--- src/rtl/pc_gen_unit_pkg.sv ---
// Shared CPU-core constants: default widths, reset vector, PC-unit state encoding
// and the redirect-source encoding used by the PC generator.
package cpu_pkg;

    localparam int          CPU_DATA_W     = 32;
    localparam int          CPU_INST_BYTES = 4;
    localparam int          CPU_IMM_SHIFT  = 2;
    localparam logic [31:0] CPU_RESET_VEC  = 32'h0000_0000;

    // PC-unit FSM encoding, kept as plain constants for legacy tools
    localparam logic [1:0] ST_BOOT     = 2'd0;
    localparam logic [1:0] ST_RUN      = 2'd1;
    localparam logic [1:0] ST_TGT_WAIT = 2'd2;

    typedef enum logic [1:0] {
        SRC_NONE = 2'd0,
        SRC_BR   = 2'd1,
        SRC_JMP  = 2'd2,
        SRC_EXC  = 2'd3
    } redir_src_e;

endpackage

--- src/rtl/pc_gen_unit_if.sv ---
// Fetch handshake and redirect bundle between the PC generator (master) and the
// rest of the pipeline (slave).
interface pc_gen_unit_if
    import cpu_pkg::*;
#(
    parameter int DATA_W = CPU_DATA_W
);
    // Handshake: pc is transferred on an edge where fetch_valid & fetch_ready & !stall.
    // While fetch_valid is high and no transfer occurs, pc stays stable. Redirects
    // are not handshaked: br_req/jmp_req/exc_req are taken on the edge they are high,
    // except that br_req/jmp_req must stay low while redirect_busy is high.
    logic              fetch_valid;
    logic              fetch_ready;
    logic              stall;
    logic [DATA_W-1:0] pc;
    logic [DATA_W-1:0] pc_plus;
    logic              br_req;
    logic [DATA_W-1:0] br_base;
    logic [DATA_W-1:0] br_imm;
    logic              jmp_req;
    logic [DATA_W-1:0] jmp_target;
    logic              exc_req;
    logic [DATA_W-1:0] exc_vec;
    logic              redirect_busy;
    logic              misalign;

    modport master (
        output fetch_valid, pc, pc_plus, redirect_busy, misalign,
        input  fetch_ready, stall, br_req, br_base, br_imm,
               jmp_req, jmp_target, exc_req, exc_vec
    );

    modport slave (
        input  fetch_valid, pc, pc_plus, redirect_busy, misalign,
        output fetch_ready, stall, br_req, br_base, br_imm,
               jmp_req, jmp_target, exc_req, exc_vec
    );

endinterface

--- src/rtl/pc_gen_unit_target_adder.sv ---
// Combinational branch-target adder: base + (imm << IMM_SHIFT), modulo 2^DATA_W.
module pc_target_adder
    import cpu_pkg::*;
#(
    parameter int DATA_W    = CPU_DATA_W,
    parameter int IMM_SHIFT = CPU_IMM_SHIFT
) (
    input  logic [DATA_W-1:0] base,
    input  logic [DATA_W-1:0] imm,
    output logic [DATA_W-1:0] target
);

    assign target = base + (imm << IMM_SHIFT);

endmodule

--- src/rtl/pc_gen_unit.sv ---
// Registered program-counter generator: sequential fetch with stall/handshake,
// prioritised exception/jump/branch redirects and an optional one-cycle target pipe.
module pc_gen_unit
    import cpu_pkg::*;
#(
    parameter int                DATA_W      = CPU_DATA_W,
    parameter logic [DATA_W-1:0] RESET_VEC   = DATA_W'(CPU_RESET_VEC),
    parameter int                INST_BYTES  = CPU_INST_BYTES,
    parameter int                IMM_SHIFT   = CPU_IMM_SHIFT,
    parameter bit                PIPE_TARGET = 1'b0
) (
    input  logic           clk,
    input  logic           rst_n,
    pc_gen_unit_if.master  bus,
    output logic [1:0]     dbg_state
);

    localparam logic [DATA_W-1:0] INST_INC   = DATA_W'(INST_BYTES);
    localparam logic [DATA_W-1:0] ALIGN_MASK = DATA_W'(INST_BYTES - 1);

    logic [1:0]        state_q, state_d;
    logic [DATA_W-1:0] pc_q, pc_d;
    logic [DATA_W-1:0] tgt_q, tgt_d;
    logic              fetch_valid_q, fetch_valid_d;
    logic              busy_q, busy_d;
    logic              misalign_q, misalign_d;

    logic [DATA_W-1:0] br_target;
    logic [DATA_W-1:0] raw_target;
    logic [DATA_W-1:0] load_target;
    logic              load;
    redir_src_e        src;

    pc_target_adder #(
        .DATA_W    (DATA_W),
        .IMM_SHIFT (IMM_SHIFT)
    ) u_target_adder (
        .base   (bus.br_base),
        .imm    (bus.br_imm),
        .target (br_target)
    );

    always_comb begin
        src        = SRC_NONE;
        raw_target = '0;
        if (bus.exc_req) begin
            src        = SRC_EXC;
            raw_target = bus.exc_vec;
        end else if (bus.jmp_req) begin
            src        = SRC_JMP;
            raw_target = bus.jmp_target;
        end else if (bus.br_req) begin
            src        = SRC_BR;
            raw_target = br_target;
        end
    end

    always_comb begin
        state_d       = state_q;
        pc_d          = pc_q;
        tgt_d         = tgt_q;
        fetch_valid_d = fetch_valid_q;
        busy_d        = busy_q;
        misalign_d    = 1'b0;
        load          = 1'b0;
        load_target   = raw_target;
        case (state_q)
            ST_BOOT: begin
                fetch_valid_d = 1'b1;
                state_d       = ST_RUN;
            end
            ST_RUN: begin
                if (PIPE_TARGET && (src == SRC_BR)) begin
                    tgt_d         = br_target;
                    fetch_valid_d = 1'b0;
                    busy_d        = 1'b1;
                    state_d       = ST_TGT_WAIT;
                end else if (src != SRC_NONE) begin
                    load = 1'b1;
                end else if (fetch_valid_q && bus.fetch_ready && !bus.stall) begin
                    pc_d = pc_q + INST_INC;
                end
            end
            ST_TGT_WAIT: begin
                // An exception arriving while the branch target is in flight wins
                load          = 1'b1;
                load_target   = bus.exc_req ? bus.exc_vec : tgt_q;
                fetch_valid_d = 1'b1;
                busy_d        = 1'b0;
                state_d       = ST_RUN;
            end
            default: begin
                state_d = ST_BOOT;
            end
        endcase
        if (load) begin
            pc_d       = load_target & ~ALIGN_MASK;
            misalign_d = |(load_target & ALIGN_MASK);
        end
    end

    always_ff @(posedge clk or negedge rst_n) begin
        if (!rst_n) begin
            state_q       <= ST_BOOT;
            pc_q          <= RESET_VEC;
            tgt_q         <= '0;
            fetch_valid_q <= 1'b0;
            busy_q        <= 1'b0;
            misalign_q    <= 1'b0;
        end else begin
            state_q       <= state_d;
            pc_q          <= pc_d;
            tgt_q         <= tgt_d;
            fetch_valid_q <= fetch_valid_d;
            busy_q        <= busy_d;
            misalign_q    <= misalign_d;
        end
    end

    assign bus.pc            = pc_q;
    assign bus.pc_plus       = pc_q + INST_INC;
    assign bus.fetch_valid   = fetch_valid_q;
    assign bus.redirect_busy = busy_q;
    assign bus.misalign      = misalign_q;
    assign dbg_state         = state_q;

endmodule

--- src/flat_wrapper.sv ---
// flat-port wrapper written by rule: the top's interface ports become plain ports
module pc_gen_unit_flat import cpu_pkg::*;
#(
    parameter int                DATA_W      = CPU_DATA_W,
    parameter logic [DATA_W-1:0] RESET_VEC   = DATA_W'(CPU_RESET_VEC),
    parameter int                INST_BYTES  = CPU_INST_BYTES,
    parameter int                IMM_SHIFT   = CPU_IMM_SHIFT,
    parameter bit                PIPE_TARGET = 1'b0
)
  (clk, rst_n, dbg_state, bus_fetch_valid, bus_pc, bus_pc_plus, bus_redirect_busy, bus_misalign, bus_fetch_ready, bus_stall, bus_br_req, bus_br_base, bus_br_imm, bus_jmp_req, bus_jmp_target, bus_exc_req, bus_exc_vec);
  pc_gen_unit_if #(.DATA_W(DATA_W)) bus_i ();
  input  logic clk;
  input  logic rst_n;
  output logic [1:0] dbg_state;
  output wire logic [$bits(bus_i.fetch_valid)-1:0] bus_fetch_valid;
  output wire logic [$bits(bus_i.pc)-1:0] bus_pc;
  output wire logic [$bits(bus_i.pc_plus)-1:0] bus_pc_plus;
  output wire logic [$bits(bus_i.redirect_busy)-1:0] bus_redirect_busy;
  output wire logic [$bits(bus_i.misalign)-1:0] bus_misalign;
  input wire logic [$bits(bus_i.fetch_ready)-1:0] bus_fetch_ready;
  input wire logic [$bits(bus_i.stall)-1:0] bus_stall;
  input wire logic [$bits(bus_i.br_req)-1:0] bus_br_req;
  input wire logic [$bits(bus_i.br_base)-1:0] bus_br_base;
  input wire logic [$bits(bus_i.br_imm)-1:0] bus_br_imm;
  input wire logic [$bits(bus_i.jmp_req)-1:0] bus_jmp_req;
  input wire logic [$bits(bus_i.jmp_target)-1:0] bus_jmp_target;
  input wire logic [$bits(bus_i.exc_req)-1:0] bus_exc_req;
  input wire logic [$bits(bus_i.exc_vec)-1:0] bus_exc_vec;
  assign bus_fetch_valid = bus_i.fetch_valid;
  assign bus_pc = bus_i.pc;
  assign bus_pc_plus = bus_i.pc_plus;
  assign bus_redirect_busy = bus_i.redirect_busy;
  assign bus_misalign = bus_i.misalign;
  assign bus_i.fetch_ready = bus_fetch_ready;
  assign bus_i.stall = bus_stall;
  assign bus_i.br_req = bus_br_req;
  assign bus_i.br_base = bus_br_base;
  assign bus_i.br_imm = bus_br_imm;
  assign bus_i.jmp_req = bus_jmp_req;
  assign bus_i.jmp_target = bus_jmp_target;
  assign bus_i.exc_req = bus_exc_req;
  assign bus_i.exc_vec = bus_exc_vec;
  pc_gen_unit #(.DATA_W(DATA_W), .RESET_VEC(RESET_VEC), .INST_BYTES(INST_BYTES), .IMM_SHIFT(IMM_SHIFT), .PIPE_TARGET(PIPE_TARGET)) u_core (.clk(clk), .rst_n(rst_n), .bus(bus_i), .dbg_state(dbg_state));
endmodule
--- config.mk ---
export PLATFORM = ihp-sg13g2
export DESIGN_NAME = pc_gen_unit_flat
export DESIGN_NICKNAME = d
export VERILOG_FILES = /design/src/rtl/pc_gen_unit_pkg.sv /design/src/rtl/pc_gen_unit_if.sv /design/src/rtl/pc_gen_unit_target_adder.sv /design/src/rtl/pc_gen_unit.sv /design/src/flat_wrapper.sv
export SDC_FILE = /design/constraint.sdc
export NUM_CORES = 1
export LEC_CHECK = 0
export BUFFER_PORTS_ARGS = -buffer_cell sg13g2_buf_2
export CORE_ASPECT_RATIO = 2
export CORE_MARGIN = 18
export CORE_UTILIZATION = 50
export CTS_CLUSTER_DIAMETER = 200
export DETAILED_ROUTE_END_ITERATION = 12
export GPL_TIMING_DRIVEN = 0
export PLACE_DENSITY = 0.81
export RECOVER_POWER = 50
export SYNTH_ARGS = -nofsm -noshare
export SYNTH_HDL_FRONTEND = slang
export SYNTH_SLANG_ARGS = --single-unit
export TNS_END_PERCENT = 5
--- constraint.sdc ---
create_clock -name clk -period 4.5 [get_ports clk]
set_input_delay 0.675 -clock clk [delete_from_list [all_inputs] [get_ports clk]]
set_output_delay 0.675 -clock clk [all_outputs]
set_load 0.005 [all_outputs]
# --- Word level (Yosys, flattened, before mapping) ---
# Index checks and enable logic that the tools add are counted.
totals:
  ff_bits: 36
  in_bits: 135
  output_inout_bits: 69
  word_cells: 35
op_classes:
  n_addsub: 2
  n_eq_ne: 3
  n_mux: 16
  reduce_logical: 10
op_table:
  columns: ["operator", "n"]
  rows:
  - ["$mux 32", 9]
  - ["$add 32x3->32 const B", 1]
  - ["$add 32x32->32", 1]
  - ["$reduce_bool 2->1", 3]
  - ["$mux 2", 2]
  - ["$pmux 2 s2", 1]
  - ["$reduce_or 2->1", 2]
  - ["$mux 1", 3]
  - ["$reduce_and 3->1", 1]
  - ["$eq 2x1->1 const B", 1]
  - ["$eq 2x2->1 const B", 1]
  - ["$logic_and 1x1->1", 2]
  - ["$logic_not 2->1", 1]
  - ["$ne 2x1->1 const B", 1]
  - ["$pmux 1 s2", 1]
  - ["$logic_not 1->1", 1]

# --- Depth between registers and ports, before layout ---
# Gate-level depths: netlist (run 1).
depth:
  word_depth: 8
  mapped_depth: 15
  ltp_nobuf: 12

# --- By module ---
# From an unflattened synthesis (run 1), not the netlist that was laid out.
unflattened:
  cells_unflattened: 661
  area_unflattened_um2: 8080.1
modules_own_cells:
  columns: ["mod", "instances", "cells_each", "area_per_inst_um2", "seq_area_each_um2"]
  rows:
  - ["pc_gen_unit", 1, 400, 5311.4, 1616.6]
  - ["pc_target_adder", 1, 261, 2768.6, 0.0]

# --- Least setup slack after synthesis (run 1) ---
# Ideal clock, no wire load.
synth_path:
  path_kind: "in2reg"
  from: "input port bus_br_base[15]"
  to: "register u_core.pc_q[31] (netlist: u_core.bus.pc[31])"
  arrival_time_ps: 2286
  required_time_ps: 4378
  path_slack_ps: 2091
  cell_stages: 13
  n_path_buf: 2
  path_cell_list: "buf_2 > xor2_1 > nand3_1 > or4_1 > o21ai_1 > buf_1 > o21ai_1 > a221oi_1 > nor2_1 > a221oi_1 > or3_1 > nand4_1 > a21oi_2"
synth_between:
  elab_chain_len: 6
synth_rtl:
  columns: ["element", "line_no", "text"]
  rows:
  - ["from (decl)", "flat_wrapper.sv:23", "input wire logic [$bits(bus_i.br_base)-1:0] bus_br_base;"]
  - ["$add 32x32->32", "pc_gen_unit_target_adder.sv:13", "assign target = base + (imm << IMM_SHIFT);"]
  - ["$mux 32", "pc_gen_unit.sv:52", "end else if (bus.br_req) begin"]
  - ["$mux 32", "pc_gen_unit.sv:49", "end else if (bus.jmp_req) begin"]
  - ["$mux 32", "pc_gen_unit.sv:46", "if (bus.exc_req) begin"]
  - ["$mux 32", "pc_gen_unit.sv:67", "case (state_q)"]
  - ["$mux 32", "pc_gen_unit.sv:96", "if (load) begin"]
  - ["to (signal assigned)", "pc_gen_unit.sv:112", "pc_q <= pc_d;"]
  - ["to (decl)", "pc_gen_unit.sv:22", "logic [DATA_W-1:0] pc_q, pc_d;"]
# No other way between the ends.
# A chain may end at the register's enable or synchronous reset.

# --- Worst setup path in the final report (run 1) ---
layout_path:
  from: "register u_core.pc_q[2] (netlist: u_core.bus.pc[2])"
  to: "output port bus_pc_plus[31]"
layout_between:
  elab_chain_len: 1
layout_rtl:
  columns: ["element", "line_no", "text"]
  rows:
  - ["$add 32x3->32", "pc_gen_unit.sv:121", "assign bus.pc_plus = pc_q + INST_INC;"]
  - ["to (decl)", "flat_wrapper.sv:17", "output wire logic [$bits(bus_i.pc_plus)-1:0] bus_pc_plus;"]
# No other way between the ends.

==> impl_metrics.py, run 1 <==
metrics = {
    "placement": {
        "routabilityCongestion": 0.634,
        "dp_hpwl_um": 19800,
        "dp.cells": 829,
        "portBuffers": 180,
    },
    "pwr": {
        "pwr-share-seq": 0.447,
        "netSwitchingFraction": 0.280,
        "power_frac_comb": 0.326,
        "power_leakage_nw": 364,
        "worst_ir_drop_vdd_uv": 1670,
        "p_per_area_nw_per_um2": 110,
        "p_clk_frac": 0.226,
        "p_int_uw": 758,
        "power_switching_uw": 295,
    },
    "clock_tree": {
        "h-tree-depth": 3,
        "cts_sinks": 33,
        "cts-root-buf": "buf_8",
        "insertion_delay_ns": 0.17,
        "cts_hold_buf": 0,
        "cts_setup_buffers": 0,
        "clock_path_buffers": 2,
        "cts_buffers": 9,
        "cts_resized": 0,
        "cts_tree": "built",
        "clkTransAtPathRegs_ns": 0.03,
    },
    "grt": {
        "grt_max_degree": 9,
        "antenna_found_initial": 0,
        "grt_pass1_vias": 4842,
        "grt_overflow": 0,
        "track_usage": 0.118,
        "grt_pass1_wl_um": 33800,
    },
    "drt": {
        "post-route-drc-count": 0,
        "ant_nets": 0,
        "wl_metal4_um": 1920,
        "wl_per_cell_um": 26.8,
        "drt-total-wl_um": 22600,
        "vias": 5180,
        "wl_metal2_um": 11800,
        "avgViaCountPerCell": 6.13,
        "drt-pass1-iter-count": 4,
        "drt_iter0_markers": 422,
        "wl_metal3_um": 8860,
    },
    "setup_path": {
        "critPathSlowestCell": "nor4_2",
        "crit_chain": "buf_8 > and4_1 > buf_8 > nand4_1 > nor4_2 > nand2_2 > nor3_2 > and2_1 > buf_8 > and3_2 > nand2_2 > xnor2_1 > buf_2",
        "start_kind": "flip-flop",
        "worstSetupEndpointType": "primary output",
        "slowest_delay_ns": 0.27,
        "cp_common_cell": "buf_8",
        "arrival_ns": 2.31,
        "worst-path-max-fanout": 7,
        "cp.required_ns": 3.83,
        "critical_path_class": "flip-flop to primary output",
    },
    "floorplan": {
        "core_region_area_sq_um": 14700,
        "pin_count": 204,
        "die_w_um": 123,
        "num_rows": 45,
        "dieArea_sq_um": 25800,
        "dieHeight_um": 210,
        "nWellTaps": 0,
        "start_util": 0.514,
    },
    "layout": {
        "layout-drive-gt1-share": 0.208,
        "antenna_cells": 0,
        "fin_cells": 845,
        "fin_nets": 975,
        "area_growth_pct": 26.9,
        "fill_cells": 831,
    },
    "synthesis": {
        "avgSynthCellArea_sq_um": 12.2,
        "synth_area_sq_um": 7550,
        "ys_ff_latch": 33,
        "yosysUniqueCellTypes": 39,
        "yosys_warnings": 1,
        "ys_seq_area_frac": 0.214,
        "synth_area_leaders": "dfrbpq_1 (21%), xnor2_1 (13%), xor2_1 (8.7%), nand2_1 (8.5%), o21ai_1 (8.3%)",
        "syn-instance-count": 620,
        "yosys.cell_count.top_type": "nand2_1",
        "yosysTopAreaCell": "dfrbpq_1",
        "synth_common_cells": "nand2_1 (88), o21ai_1 (69), xnor2_1 (67), nor2_1 (49), xor2_1 (45)",
        "synth-main-ff-cell": "dfrbpq_1",
        "synth_top_area_share": 0.214,
    },
    "hold_path": {
        "min_path_type": "flip-flop to flip-flop",
    },
    "run_status": {
        "status": "finished, final reports clean",
    },
    "timing": {
        "worst_slew_pin_slew_ns": 0.380,
        "slew_viol_final": 0,
        "fin_crit_sh": 0.663,
        "finalHoldViolations": 0,
        "drv_fanout": 0,
        "fin_tns_setup_ns": 0,
        "final.min_clock_period_ns": 2.98,
        "relSlewSlack": 0.848,
        "clock.fmax_mhz": 335,
        "clock_skew_ns": 0.00318,
        "setup_viol": 0,
        "rsz0062_at_grt": "no",
    },
    "flow_run": {
        "max_cap_viol_count": 0,
    },
}
==> placed cells by master (no fill, tap or decap), types with 17 or more instances in the layout <==
cell type	Yosys	layout
nand2_1	88	88
a22oi_1	26	26
inv_1	26	33
a21oi_1	35	35
dfrbpq_1	33	33
o21ai_1	69	69
nand2b_1	17	17
xor2_1	45	45
nor2_1	49	49
buf_2	3	150
buf_1	41	98
xnor2_1	67	67
==> through the flow <==
stage / worst slack [ns] / power, mW / hold slack (ns) / util / area, sq um
2_1_floorplan: 2.09 / 0.662 / 0.291 / - / 7590
3_3_place_gp: 1.67 / 0.805 / 0.296 / 0.627 / 9220
3_5_place_dp: 1.58 / 0.823 / 0.306 / 0.639 / 9390
4_1_cts: 1.51 / 1.06 / 0.317 / 0.656 / 9650
5_1_grt: 1.35 / 1.11 / 0.345 / 0.652 / 9590
6_report: 1.52 / 1.05 / 0.314 / 0.652 / 9590
==> flip-flops by register name, indices dropped and copies added (netlist names) <==
register / count
u_core.bus.misalign: 1
u_core.bus.fetch_valid: 1
u_core.bus.pc: 30
u_core.dbg_state: 1
==> metal layers <==
layer	vias up	GRT usage	share of wire
Metal2	2383	0.337	0.52
Metal3	239	0.153	0.39
Metal5	-	0	0.00053
Metal1	2556	-	-
Metal4	2	0.00594	0.085
==> worst paths after layout <==
| check | slack (ns) | cells after the start | from | endpoint |
|---|---|---|---|---|
| setup reg to reg | 2.06 | 15 | u_core.bus.pc[2]$_DFFE_PN0P_ | u_core.bus.pc[31]$_DFFE_PN0P_ |
| min in group asynchronous | 0.96 | 2 | rst_n | u_core.bus.pc[30]$_DFFE_PN0P_ |
| hold reg to reg | 0.31 | 1 | u_core.bus.fetch_valid$_DFFE_PN0N_ | u_core.bus.fetch_valid$_DFFE_PN0N_ |
| hold / removal | 0.31 | 1 | u_core.bus.fetch_valid$_DFFE_PN0N_ | u_core.bus.fetch_valid$_DFFE_PN0N_ |
| setup / recovery | 1.52 | 13 | u_core.bus.pc[2]$_DFFE_PN0P_ | bus_pc_plus[31] |
| max in group asynchronous | 3.21 | 3 | rst_n | u_core.bus.pc[5]$_DFFE_PN0P_ |
==> cell families (layout without fill, tap and decap cells) <==
logic type | count (synthesis) | in the layout | synth area share
compound gates | 157 | 157 | 0.212
xor+xnor | 112 | 112 | 0.215
buf+inv | 77 | 297 | 0.0800
flops | 33 | 33 | 0.214
mux | 3 | 3 | 0.00721
other cells | 2 | 7 | 0.00192
simple gates | 236 | 236 | 0.270
==> worst max-delay path, delay by kind of cell, from the launching register on <==
family / cells / cell delay, ns
xor+xnor: 1 / 0.13
flops: 1 / 0.20
buf+inv: 4 / 0.37
simple gates: 8 / 1.42
==> power groups by stage <==
stage	clock network, mW	registers [mW]	logic, mW
2_1_floorplan	0	0.469	0.194
3_3_place_gp	0	0.471	0.334
3_5_place_dp	0	0.474	0.350
4_1_cts	0.241	0.471	0.352
5_1_grt	0.254	0.475	0.379
6_report	0.239	0.471	0.344
==> layout make-up <==
class                           instances  area [sq um]  area share
Multi-Input combinational cell        508          5320       0.555
Timing Repair Buffer                  204          1750       0.182
Sequential cell                        33          1620       0.169
Buffer                                 51           463      0.0483
Clock buffer                            9           212      0.0221
Inverter                               26           142      0.0148
Tie cell                                7          50.8     0.00530
Clock inverter                          7          38.1     0.00398
(Power assumes the default switching activity.)
==> run 2: changes to the inputs <==
Clock period 4.5 ns to 2.9 ns, I/O delays scaled along.
==> impl_metrics.py, run 2 (same netlist as run 1, synthesis figures left out) <==
metrics = {
    "grt": {
        "grt_pass1_vias": 4842,
        "grt_pass1_wl_um": 33800,
        "grt_overflow": 0,
        "grt_max_degree": 9,
        "antenna_found_initial": 0,
        "track_usage": 0.118,
    },
    "pwr": {
        "p_per_area_nw_per_um2": 170,
        "worst_ir_drop_vdd_uv": 2590,
        "power_leakage_nw": 364,
        "fin_total_pwr_mw": 1.63,
    },
    "floorplan": {
        "core_region_area_sq_um": 14700,
        "die_w_um": 123,
        "dieHeight_um": 210,
        "start_util": 0.514,
        "pin_count": 204,
        "num_rows": 45,
        "nWellTaps": 0,
        "dieArea_sq_um": 25800,
    },
    "clock_tree": {
        "insertion_delay_ns": 0.17,
        "clock_path_buffers": 2,
        "clkTransAtPathRegs_ns": 0.03,
        "cts_resized": 0,
        "h-tree-depth": 3,
        "cts_buffers": 9,
        "cts_sinks": 33,
        "cts-root-buf": "buf_8",
        "cts_tree": "built",
    },
    "layout": {
        "area_growth_pct": 27.2,
        "final_cell_mix": "buf_2 (151), buf_1 (99), nand2_1 (88), o21ai_1 (69), xnor2_1 (67)",
        "fin_nets": 977,
        "largest_reg_flops": 30,
        "layout-drive-gt1-share": 0.209,
        "fin_area_sq_um": 9600,
        "fin_cells": 847,
        "mostFrequentLayoutCell": "buf_2",
        "utilization": 0.653,
        "antenna_cells": 0,
    },
    "timing": {
        "final.min_clock_period_ns": 2.67,
        "fin_ws_ns": 0.227,
        "whs_ns": 0.314,
        "fin_crit_sh": 0.922,
        "setup_viol": 0,
        "relSlewSlack": 0.846,
        "clock.fmax_mhz": 374,
        "fin_tns_setup_ns": 0,
        "rsz0062_at_grt": "no",
        "clock_skew_ns": 0.00355,
        "slew_viol_final": 0,
        "worst_slew_pin_slew_ns": 0.387,
        "finalHoldViolations": 0,
        "drv_fanout": 0,
    },
    "setup_path": {
        "start_kind": "flip-flop",
        "crit_chain": "buf_8 > and4_1 > buf_8 > nand4_1 > buf_2 > nor4_2 > nand2_2 > nor3_2 > and2_1 > buf_8 > and3_2 > nand2_2 > xnor2_1 > buf_2",
        "worst-path-max-fanout": 7,
        "worstSetupEndpointType": "primary output",
        "arrival_ns": 2.24,
        "critPathSlowestCell": "nor4_2",
        "slowest_delay_ns": 0.22,
        "r2r_cells": 16,
        "cp_common_cell": "buf_8",
        "cp.required_ns": 2.47,
        "r2r_slack_ns": 0.53,
        "critical_path_class": "flip-flop to primary output",
    },
    "drt": {
        "avgViaCountPerCell": 6.15,
        "wl_metal3_um": 8790,
        "wl_per_cell_um": 26.7,
        "vias": 5213,
        "drt-total-wl_um": 22700,
        "wl_metal4_um": 1930,
        "wl_metal2_um": 11900,
        "drt_iter0_markers": 495,
        "post-route-drc-count": 0,
        "drt-pass1-iter-count": 5,
        "ant_nets": 0,
    },
    "placement": {
        "post_dp_cell_area_sq_um": 9390,
        "post-place-ws_ns": 0.224,
        "portBuffers": 180,
        "dp_hpwl_um": 19800,
        "routabilityCongestion": 0.634,
        "dp.cells": 829,
    },
    "hold_path": {
        "min_path_type": "flip-flop to flip-flop",
        "holdPathStages": 1,
    },
    "run_status": {
        "status": "finished, final reports clean",
    },
    "flow_run": {
        "max_cap_viol_count": 0,
    },
}
==> run 2: cell types whose count changed in the layout (fill, tap and decap cells not counted) <==
cell   previous run  this run
buf_2           150       151
buf_1            98        99
==> run 2: final timing paths <==
kind,startpoint,to
max reg2reg,u_core.bus.pc[2]$_DFFE_PN0P_,u_core.bus.pc[31]$_DFFE_PN0P_
max in group asynchronous,rst_n,u_core.bus.pc[5]$_DFFE_PN0P_
min,u_core.bus.fetch_valid$_DFFE_PN0N_,u_core.bus.fetch_valid$_DFFE_PN0N_
min reg2reg,u_core.bus.fetch_valid$_DFFE_PN0N_,u_core.bus.fetch_valid$_DFFE_PN0N_
max,u_core.bus.pc[2]$_DFFE_PN0P_,bus_pc_plus[31]
min in group asynchronous,rst_n,u_core.bus.pc[30]$_DFFE_PN0P_
==> run 2: final cells by class <==
class,instances,area (sq um)
multi-input combinational,508,5320
fill,829,5090
timing repair buffer,206,1760
sequential,33,1620
buffer,51,463
clock buffer,9,212
inverter,26,142
tie,7,50.8
clock inverter,7,38.1
==> run 2: repair_timing <==
action,in CTS,in global routing
endpoints found under the hold margin,0,0
hold buffers,0,0
setup buffers,0,2
endpoints found under the setup margin,0,1
==> run 2: worst max-delay path, delay by kind of cell, from the launching register on <==
kind	cells	cell delay, ns
simple gates	8	1.22
buf+inv	5	0.52
flops	1	0.20
xor+xnor	1	0.13
==> run 2: layer usage <==
layer,GRT usage,part of all wire,vias to the layer above
Metal4,0.00594,0.085,6
Metal3,0.153,0.39,261
Metal1,-,-,2561
Metal5,0,0.00097,-
Metal2,0.337,0.53,2385
==> run 2: where the power goes <==
group          total, mW  internal [mW]  switching [mW]
Clock              0.370          0.235           0.135
Combinational      0.533          0.260           0.273
Sequential         0.731          0.681          0.0508
==> run 3: changes to the inputs <==
Settings changed: CORE_UTILIZATION 50 to 40, PLACE_DENSITY 0.81 to 0.67.
==> impl_metrics.py, run 3 (same netlist as run 1, synthesis figures left out) <==
metrics = {
    "hold_path": {
        "min_path_type": "flip-flop to flip-flop",
        "holdPathStages": 1,
        "holdPathEnd": "u_core.bus.fetch_valid$_DFFE_PN0N_",
        "min-delay-start": "u_core.bus.fetch_valid$_DFFE_PN0N_",
    },
    "grt": {
        "grt_overflow": 0,
        "antenna_found_initial": 0,
        "grt_pass1_wl_um": 32900,
        "grt_max_degree": 9,
        "track_usage": 0.0996,
        "grt_pass1_vias": 4783,
    },
    "floorplan": {
        "start_util": 0.406,
        "dieArea_sq_um": 30700,
        "pin_count": 204,
        "num_rows": 51,
        "nWellTaps": 0,
        "die_w_um": 133,
        "dieHeight_um": 230,
        "core_region_area_sq_um": 18600,
    },
    "setup_path": {
        "critical_path_class": "flip-flop to primary output",
        "worstSetupEndpointType": "primary output",
        "r2r_cells": 15,
        "r2r-start": "u_core.bus.pc[2]$_DFFE_PN0P_",
        "r2r_slack_ns": 0.50,
        "cp.required_ns": 2.47,
        "start_kind": "flip-flop",
        "worst-path-max-fanout": 7,
        "worst_r2r_endpoint": "u_core.bus.pc[31]$_DFFE_PN0P_",
        "arrival_ns": 2.27,
    },
    "layout": {
        "seqCellArea_sq_um": 1620,
        "largest_reg_flops": 30,
        "layout-drive-gt1-share": 0.207,
        "antenna_cells": 0,
        "fin_nets": 975,
        "fin_area_sq_um": 9580,
        "multi_input_area_sq_um": 5320,
        "mostFrequentLayoutCell": "buf_2",
        "fill_cells": 1182,
        "area_growth_pct": 26.9,
        "final_cell_mix": "buf_2 (149), buf_1 (99), nand2_1 (88), o21ai_1 (69), xnor2_1 (67)",
    },
    "timing": {
        "setup_viol": 0,
        "final.min_clock_period_ns": 2.71,
        "worst_slew_pin_slew_ns": 0.374,
        "clock_skew_ns": 0.00388,
        "relSlewSlack": 0.851,
        "slew_viol_final": 0,
        "fin_crit_sh": 0.934,
        "clock.fmax_mhz": 369,
        "fin_tns_setup_ns": 0,
        "drv_fanout": 0,
        "finalHoldViolations": 0,
        "rsz0062_at_grt": "no",
    },
    "flow_run": {
        "max_cap_viol_count": 0,
    },
    "drt": {
        "avgViaCountPerCell": 5.86,
        "wl_per_cell_um": 27.0,
        "drt-total-wl_um": 22800,
        "vias": 4949,
        "drt_iter0_markers": 268,
        "post-route-drc-count": 0,
        "ant_nets": 0,
        "drt-pass1-iter-count": 4,
    },
    "clock_tree": {
        "clock_path_buffers": 2,
        "cts_buffers": 9,
        "cts_hold_buf": 0,
        "cts_sinks": 33,
        "insertion_delay_ns": 0.17,
        "cts_setup_buffers": 0,
        "h-tree-depth": 3,
        "cts-root-buf": "buf_8",
        "cts_tree": "built",
        "cts_resized": 0,
        "clkTransAtPathRegs_ns": 0.03,
    },
    "placement": {
        "portBuffers": 180,
        "routabilityCongestion": 0.599,
        "post_dp_cell_area_sq_um": 9390,
        "dp_hpwl_um": 20000,
    },
    "pwr": {
        "power_switching_uw": 462,
        "p_int_mw": 1.17,
        "p_per_area_nw_per_um2": 171,
        "power_leakage_nw": 600,
        "p_clk_frac": 0.230,
        "netSwitchingFraction": 0.282,
        "power_frac_comb": 0.325,
        "pwr-share-seq": 0.445,
        "worst_ir_drop_vdd_uv": 5190,
    },
    "run_status": {
        "status": "finished, final reports clean",
    },
}
[run 3: worst max path at each step]
stage | start | end | slack (ns) | cells after the start
6_report | u_core.bus.pc[2]$_DFFE_PN0P_ | bus_pc_plus[31] | 0.19 | 13
3_5_place_dp | bus_br_base[4] | u_core.bus.pc[21]$_DFFE_PN0P_ | 0.24 | 13
2_1_floorplan | bus_br_base[15] | u_core.bus.pc[31]$_DFFE_PN0P_ | 0.73 | 13
3_3_place_gp | bus_br_base[4] | u_core.bus.pc[21]$_DFFE_PN0P_ | 0.28 | 13
5_1_grt | u_core.bus.pc[2]$_DFFE_PN0P_ | bus_pc_plus[31] | 0.02 | 13
4_1_cts | u_core.bus.pc[2]$_DFFE_PN0P_ | bus_pc_plus[31] | 0.16 | 13
[run 3: metrics by stage]
step / power, mW / hold WS, ns / cells / utilization / setup WS, ns
finish: 1.64 / 0.314 / 845 / 0.515 / 0.192
floorplan: 1.03 / 0.291 / 625 / - / 0.731
detailed placement: 1.28 / 0.307 / 829 / 0.505 / 0.239
CTS: 1.66 / 0.317 / 845 / 0.519 / 0.165
global route: 1.72 / 0.327 / 845 / 0.515 / 0.0225
global placement: 1.26 / 0.296 / 805 / 0.496 / 0.277
[run 3: critical path, cell delays in order, from the launching register on]
cell	delay [ns]
dfrbpq_1	0.20
buf_8	0.10
and4_1	0.17
buf_8	0.08
nand4_1	0.26
nor4_2	0.27
nand2_2	0.15
nor3_2	0.18
and2_1	0.15
buf_8	0.08
and3_2	0.16
nand2_2	0.06
xnor2_1	0.13
buf_2	0.12
[run 3: metal layers]
metal	wire (um)	share of wire	track usage
Metal4	1080	0.047	0.00419
Metal3	9620	0.42	0.140
Metal5	0	0	0
Metal2	12100	0.53	0.272
[run 3: final cells by class]
type / count / area share
Clock inverter: 7 / 0.00398
Inverter: 26 / 0.0148
Timing Repair Buffer: 204 / 0.182
Buffer: 51 / 0.0483
Tie cell: 7 / 0.00530
Sequential cell: 33 / 0.169
Clock buffer: 9 / 0.0222
Multi-Input combinational cell: 508 / 0.555
[run 3: power groups by stage]
stage          registers, mW  logic, mW  clock network (mW)
2_1_floorplan          0.727      0.301                   0
3_3_place_gp           0.732      0.526                   0
3_5_place_dp           0.734      0.544                   0
4_1_cts                0.730      0.547               0.379
5_1_grt                0.736      0.588               0.399
6_report               0.729      0.532               0.376
